**src/rtl/tap_mac_filter.sv**
```systemverilog
// Four-tap weighted sum over captured shift-register taps. One shared multiplier
// walks the taps over four cycles; the result is rounded, saturated and strobed out.
module tap_mac_filter #(
  parameter int                       COEF_W = 8,
  parameter logic signed [COEF_W-1:0] C0     = 1,
  parameter logic signed [COEF_W-1:0] C1     = 2,
  parameter logic signed [COEF_W-1:0] C2     = 2,
  parameter logic signed [COEF_W-1:0] C3     = 1,
  parameter int                       SHIFT  = 0,
  parameter int                       OUT_W  = 16
) (
  input  logic             clk,
  input  logic             rst_n,
  input  logic             in_valid,
  input  logic [7:0]       tap0,
  input  logic [7:0]       tap1,
  input  logic [7:0]       tap2,
  input  logic [7:0]       tap3,
  input  logic             clr_ovr,
  output logic             busy,
  output logic             out_valid,
  output logic [OUT_W-1:0] out_data,
  output logic             overrun
);

  localparam int PROD_W = 9 + COEF_W;
  localparam int ACC_W  = PROD_W + 2;
  localparam int RW     = ACC_W + 1;  // one spare bit so the rounding add cannot wrap

  localparam logic signed [RW-1:0] RND    = RW'((64'sd1 <<< SHIFT) >>> 1);
  localparam logic signed [RW-1:0] SAT_HI = RW'((64'sd1 <<< (OUT_W-1)) - 64'sd1);
  localparam logic signed [RW-1:0] SAT_LO = RW'(-(64'sd1 <<< (OUT_W-1)));

  typedef enum logic {IDLE, MAC} state_t;

  state_t                    state_q, state_d;
  logic [1:0]                idx_q;
  logic [3:0][7:0]           tap_q;
  logic signed [ACC_W-1:0]   acc_q, acc_sum;
  logic signed [8:0]         tap_s;
  logic signed [COEF_W-1:0]  coef;
  logic signed [PROD_W-1:0]  prod;
  logic signed [RW-1:0]      rnd, shr;
  logic signed [OUT_W-1:0]   sat;

  always_comb begin
    state_d = state_q;
    case (state_q)
      IDLE:    if (in_valid)     state_d = MAC;
      MAC:     if (idx_q == 2'd3) state_d = IDLE;
      default: state_d = IDLE;
    endcase
  end

  assign busy = (state_q == MAC);

  // Shared multiplier: unsigned tap zero-extended to a positive signed operand
  always_comb begin
    tap_s = $signed({1'b0, tap_q[idx_q]});
    case (idx_q)
      2'd0:    coef = C0;
      2'd1:    coef = C1;
      2'd2:    coef = C2;
      default: coef = C3;
    endcase
    prod    = PROD_W'(tap_s) * PROD_W'(coef);
    acc_sum = acc_q + ACC_W'(prod);
    rnd     = RW'(acc_sum) + RND;
    shr     = rnd >>> SHIFT;
    if (shr > SAT_HI)      sat = SAT_HI[OUT_W-1:0];
    else if (shr < SAT_LO) sat = SAT_LO[OUT_W-1:0];
    else                   sat = shr[OUT_W-1:0];
  end

  always_ff @(posedge clk or negedge rst_n) begin
    if (!rst_n) begin
      state_q   <= IDLE;
      idx_q     <= '0;
      tap_q     <= '0;
      acc_q     <= '0;
      out_valid <= 1'b0;
      out_data  <= '0;
      overrun   <= 1'b0;
    end else begin
      state_q   <= state_d;
      out_valid <= 1'b0;
      case (state_q)
        IDLE: if (in_valid) begin
          tap_q <= {tap3, tap2, tap1, tap0};
          acc_q <= '0;
          idx_q <= '0;
        end
        MAC: begin
          acc_q <= acc_sum;
          idx_q <= idx_q + 2'd1;
          if (idx_q == 2'd3) begin
            out_valid <= 1'b1;
            out_data  <= sat;
          end
        end
        default: ;
      endcase
      // A new overrun beats a simultaneous clear
      if (in_valid && busy) overrun <= 1'b1;
      else if (clr_ovr)     overrun <= 1'b0;
    end
  end

endmodule

```
**config.mk**
```make
export PLATFORM = asap7
export DESIGN_NAME = tap_mac_filter
export DESIGN_NICKNAME = d
export VERILOG_FILES = /design/src/rtl/tap_mac_filter.sv
export SDC_FILE = /design/constraint.sdc
export NUM_CORES = 1
export LEC_CHECK = 0
export BUFFER_PORTS_ARGS = -buffer_cell BUFx2_ASAP7_75t_R
export CELL_PAD_IN_SITES_DETAIL_PLACEMENT = 1
export CELL_PAD_IN_SITES_GLOBAL_PLACEMENT = 2
export CORE_MARGIN = 0.75
export CORE_UTILIZATION = 41
export CORNER = BC
export CTS_CLUSTER_SIZE = 16
export DETAILED_ROUTE_END_ITERATION = 8
export GPL_ROUTABILITY_DRIVEN = 0
export MAX_ROUTING_LAYER = M5
export PLACE_DENSITY_LB_ADDON = 0.1
export SLEW_MARGIN = 20
export SYNTH_ARGS = -nofsm -noshare
export SYNTH_HDL_FRONTEND = slang
export SYNTH_SLANG_ARGS = --single-unit
```
**constraint.sdc**
```tcl
# times in ps, capacitances in fF
create_clock -name clk -period 360 [get_ports clk]
set_input_delay 36 -clock clk [delete_from_list [all_inputs] [get_ports clk]]
set_output_delay 36 -clock clk [all_outputs]
set_load 2 [all_outputs]
```
==> results of run 1 <==
-- stage by stage --
stage | util (%) | setup WS [ps]
5_1_grt | 50.5 | 1.51
3_3_place_gp | 47.0 | 14.8
4_1_cts | 49.8 | 7.44
6_report | 50.5 | 12.2
3_5_place_dp | 47.0 | 9.96
2_1_floorplan | - | 16.1
-- worst max-delay path, stage by stage (launching register included) --
cell         delay [ps]
DFFASRHQNx1          53
BUFx6f               21
OR3x1                21
OA31x2               23
OA211x2              32
MAJx2                24
OA31x2               22
OR4x1                33
OR3x2                34
NOR2x1               11
BUFx4f               21
AOI211x1             18
OA22x2               24
-- layout by cell type (no fill, tap or decap), types with 6 or more instances in the layout --
cell / Yosys / layout
AND2x2: 7 / 7
AND3x1: 10 / 10
AO21x1: 44 / 44
AOI211x1: 11 / 11
BUFx2: 20 / 89
BUFx3: 3 / 6
BUFx4: 0 / 9
DFFASRHQNx1: 72 / 72
INVx1: 34 / 34
NAND2x1: 13 / 13
NOR2x1: 41 / 41
OA211x2: 26 / 26
OA21x2: 12 / 12
OA22x2: 15 / 15
OAI21x1: 22 / 22
OR2x2: 23 / 23
OR3x1: 24 / 24
OR4x1: 7 / 7
TIEHIx1: 1 / 72
XNOR2x2: 19 / 19
-- layout make-up --
class / count / area, µm²
clock buffers: 14 / 1.81
inverters: 36 / 1.65
tie cells: 72 / 3.15
fillers: 1035 / 77.0
multi-input cells: 308 / 33.7
well taps: 92 / 2.68
flip-flops and latches: 72 / 27.3
clock inverters: 1 / 0.0875
repair buffers: 101 / 8.25
-- report_power, final --
group | switching (µW) | leakage (µW) | internal [µW] | total [µW]
logic | 729 | 0.0290 | 816 | 1540
clock network | 105 | 0.00155 | 127 | 232
registers | 123 | 0.00825 | 493 | 616
-- per-layer routing --
layer	global-route usage, %	up-vias	wire length, µm	share of wire (%)
M1	-	1799	-	-
M2	18.8	2605	559	42
M3	17.8	146	692	52
M4	1.67	34	46	3.4
M5	2.89	0	36	2.7
M6	-	0	0	0
M7	-	-	0	0
-- state kept, by name, indices dropped and copies added (netlist names) --
register and count:
acc_q 19, tap_q 32, overrun 1, out_valid 1, busy 1, idx_q 2, out_data 16
-- worst min-delay path by stage --
stage	from	end	slack (ps)	cells past startpoint
after floorplan	rst_n	acc_q[0]	19	0
after global placement	overrun	overrun	39	1
after detailed placement	overrun	overrun	39	1
after CTS	clr_ovr	overrun	2	3
after global routing	rst_n	out_data[9]	1	2
final	rst_n	out_valid	4	2
-- cell families after synthesis --
kind of cell	after synthesis	share of synthesized area [%]
flip-flops	72	42.2
AND/OR/NAND/NOR	138	19.5
XOR/XNOR	21	5.20
other	1	0.0676
AO/OA/AOI/OAI	144	26.2
buffers and inverters	62	5.88
adder cells (fa/ha/maj)	4	0.923
-- what timing repair did --
| item | in CTS | in global routing |
|---|---|---|
| setup buffers | 0 | 3 |
| gates resized for setup | 0 | 3 |
| hold buffers | 33 | 1 |
| endpoints found under the setup margin | 0 | 13 |
| endpoints found under the hold margin | 33 | 14 |
==> results.md, run 1 <==
* IO Port Bufs at 54
* Pwr per Cell Area at 30400 nW/µm²
* Minimum clock period at 348 ps
* WHS at 4.15 ps
* Pin count of the biggest net entering global routing at 73
* CTS tree: built
* Die Span Y at 14.1 µm
* # IOs at 55
* Pwr Total at 2390 µW
* Ys async rst share at 100%
* CP Max Fanout at 11
* Clock slew seen by the registers of the worst setup and hold paths at 17 ps
* Routed Antenna Nets at 0
* Critical Path End Type: register
* Vias at 4584
* Clk_skew at 2.55 ps
* Worst skew pair latency at 47 ps
* # placed instances at 641
* Rel. slew slack at 55.7%
* DRC at 0
* Post-synthesis cell type count at 38
* Number of CTS-inserted buffers at 9
* Area grow syn2layout at 21.4%
* Hold Fails Final Rpt at 0
* Top cells by area, synth: DFFASRHQNx1 (42%), AO21x1 (5.9%), NOR2x1 (5.5%)
* Commonest cells post-synth: DFFASRHQNx1 (72), AO21x1 (44), NOR2x1 (41)
* Main synth FF type: DFFASRHQNx1
* Worst VDD drop at 5.33 mV
* Final #Nets at 637
* Initial Util at 41.6%
* Cell taking the most area after synthesis: DFFASRHQNx1
* Die span in x at 14.1 µm
* WL final at 1340 µm
* Slew @ Worst Pin at 142 ps
* Row count at 46
* WP data arrival at 391 ps
* Sequential area share after synthesis at 42.2%
* H-tree levels at 3
* Grt total ovfl at 0
* Cell Area, Synth at 64.8 µm²
* First-pass GRT wire length at 2130 µm
* Total core area at 156 µm²
* Synthesized instance count at 442
* Syn Area/Cell at 0.146 µm²
* Global-route usage over all layers at 11.0%
* Ratio of cells with drive above 1 in the final layout at 38.6%
* Fin cells at 696
* Cell area after layout at 78.6 µm²
* Crit Reg-Reg Endpoint: out_data[13]
* Setup slack, reg-to-reg at 12 ps
* Worst Hold Class: in -> async
* Final Slew Violations at 0
* DR WL/cell at 1.92 µm
* Worst Path Required at 403 ps
* DRT iter0 DRCs at 82
* 1st-pass router iterations at 3
* #FFs+latches synth at 72
* Critical Path Source: idx_q[0]
* Setup CP Type: reg -> reg
* CP startpoint kind: register
* Reg2Reg Depth at 12
* CTS max path bufs at 2
* Most numerous cell in the Yosys netlist: DFFASRHQNx1
* Post-synth top area share at 42.2%
* Fin crit share at 96.6%
* Fmax at 2.88 GHz
* Placed wire-length estimate at 967 µm
* CP Capture Point: out_data[13]
* Clock sink count at 72
* Unrepaired setup endpoints after global routing: false
* Area after DPL at 73.2 µm²
* Vias in the first global route at 4463
* Worst r2r src: idx_q[0]
* Leakage at 0.0388 µW
* # setup viols final at 0
* Root buffer cell: BUFx4
* Ant diodes at 0
* Max_cap viols at 0
* Yosys warning total at 1
* Via density at 6.59
* Status: finished, final reports clean
* Setup TNS at 0 ps
* Die area at 198 µm²
No activity file was read; power rests on OpenSTA's default activity.
==> inputs of run 2 (changes only) <==
- CORE_ASPECT_RATIO: unset -> 1.5
- PLACE_DENSITY: unset -> 0.91
- PLACE_DENSITY_LB_ADDON: 0.1 -> unset
==> results.md, run 2 (synthesized netlist as in run 1, its figures left out) <==
* Post-CTS sizing at 0
* CP startpoint kind: register
* Worst VDD drop at 6.78 mV
* Worst r2r src: idx_q[0]
* Row count at 56
* Initial Util at 42.0%
* Most flops, register: tap_q
* Max reg flops at 32
* Hold Fails Final Rpt at 0
* 1st-pass router iterations at 4
* H-tree levels at 3
* WHS Path Cells at 3
* Status: finished, final reports clean
* Ant diodes at 0
* WL final at 1260 µm
* Ratio of cells with drive above 1 in the final layout at 38.1%
* Most common cell after layout, fill and taps aside: BUFx2
* DRT iter0 DRCs at 134
* Root buffer cell: BUFx4
* Global-route usage over all layers at 10.5%
* CTS tree: built
* Crit Reg-Reg Endpoint: out_data[8]
* Clock sink count at 72
* CP peak stage delay at 47 ps
* Wire length on M3 at 710 µm
* Max_cap viols at 0
* Clk_skew at 3.07 ps
* DR WL/cell at 1.77 µm
* Rel. slew slack at 53.8%
* CP Depth at 14
* Total core area at 154 µm²
* M2 Routed Length at 457 µm
* Setup TNS at 0 ps
* Via density at 6.28
* CTS max path bufs at 2
* Top delay family on crit path: compound AO/OA/AOI/OAI gates
* Pin count of the biggest net entering global routing at 73
* Worst Hold Class: in -> reg
* Final Slew Violations at 0
* Worst Path Required at 395 ps
* Slowest stage cell, crit path: DFFASRHQNx1
* CP Max Fanout at 18
* Number of CTS-inserted buffers at 9
* Routed Antenna Nets at 0
* Clock slew seen by the registers of the worst setup and hold paths at 17 ps
* Hold Crit Start: clr_ovr
* Most frequent cells in the layout: BUFx2 (89), DFFASRHQNx1 (72), TIEHIx1 (72)
* Die area at 199 µm²
* IO Port Bufs at 54
* Die span in x at 11.8 µm
* Vias at 4464
* Cell area after layout at 78.7 µm²
* Fmax at 2.87 GHz
* Unrepaired setup endpoints after global routing: false
* Vias in the first global route at 4585
* Area after DPL at 73.7 µm²
* Leakage at 0.0384 µW
* DRC at 0
* Final #Nets at 632
* Placed wire-length estimate at 940 µm
* Setup slack, reg-to-reg at 12 ps
* Pwr per Cell Area at 30200 nW/µm²
* Fin cells at 711
* Minimum clock period at 348 ps
* Area grow syn2layout at 21.6%
* Die Span Y at 16.9 µm
* Setup CP Type: reg -> reg
* Regs by FF count: tap_q (32), acc_q (19), out_data (16)
* WP data arrival at 383 ps
* Critical Path End Type: register
* Slew @ Worst Pin at 148 ps
* Cells along the critical path: BUFx3, NAND2x1, OA211x2, OA21x2, OR2x2, FAx1, OA31x2, OA33x2, MAJx2, OAI21x1, AO21x1, AND4x1, AOI211x1, OA22x2
* Worst skew pair latency at 47 ps
* Reg2Reg Depth at 14
* Grt total ovfl at 0
* Worst Path Buf+Inv at 1
* # IOs at 55
* # setup viols final at 0
* # placed instances at 660
* Fill cell count at 1071
* Fin crit share at 96.7%
* Pwr Total at 2380 µW
* First-pass GRT wire length at 2100 µm
* WL M4 at 63 µm
* WHS Endpoint: overrun
-- run 2: cell types whose count changed in the layout (fill, tap and decap cells not counted) --
cell    delta
BUFx4f     -2
INVx4      -1
AO21x2     -1
BUFx12     +1
BUFx3      -2
BUFx8      -1
INVx3      +1
-- run 2: layout make-up --
class | instances | area, µm² | area share, %
timing repair buffer | 97 | 7.84 | 9.96
clock buffer | 14 | 1.87 | 2.37
inverter | 36 | 1.65 | 2.09
tie | 72 | 3.15 | 4.00
multi-input combinational | 307 | 33.6 | 42.7
clock inverter | 1 | 0.0729 | 0.0926
tap | 112 | 3.27 | 4.15
sequential | 72 | 27.3 | 34.7
-- run 2: worst register-to-register path: cells and delay by family (launching register included) --
kind	cells	stage delay, ps
flip-flops	1	47
adder cells (fa/ha/maj)	2	48
buffers and inverters	1	30
AND/OR/NAND/NOR	3	48
AO/OA/AOI/OAI	8	164
-- run 2: how the worst max path moves through the flow --
stage | from | end | slack, ps
5_1_grt | idx_q[0] | out_data[8] | 2
2_1_floorplan | idx_q[0] | out_data[8] | 16
6_report | idx_q[0] | out_data[8] | 12
4_1_cts | idx_q[0] | out_data[8] | 11
3_3_place_gp | idx_q[0] | out_data[8] | 17
3_5_place_dp | idx_q[0] | out_data[8] | 14
-- run 2: through the flow --
step	hold WS [ps]	setup slack [ps]	utilization (%)
2_1_floorplan	19.1	16.1	-
3_3_place_gp	39.0	17.4	47.8
3_5_place_dp	38.8	13.9	47.8
4_1_cts	0.0239	11.3	50.3
5_1_grt	1.46	1.60	51.0
6_report	3.79	11.8	51.0
-- run 2: timing repair --
item | CTS | global route
hold buffers | 27 | 7
setup buffers | 0 | 0
endpoints found under the hold margin | 27 | 23
setup endpoints to repair | 0 | 0
-- run 2: layer usage --
metal / vias up / part of all wire (%) / GRT usage [%]
M1: 1787 / - / -
M2: 2517 / 36 / 16.5
M3: 130 / 56 / 18.3
M4: 30 / 5.0 / 1.77
M5: 0 / 2.4 / 2.55
M6: 0 / 0 / -
M7: - / 0 / -
-- run 2: report_power, final --
| part | total, µW | switching [µW] | leakage, µW | internal [µW] |
|---|---|---|---|---|
| Sequential | 613 | 120 | 0.00825 | 493 |
| Clock | 237 | 104 | 0.00161 | 133 |
| Combinational | 1530 | 721 | 0.0286 | 805 |
| Total | 2380 | 945 | 0.0384 | 1430 |
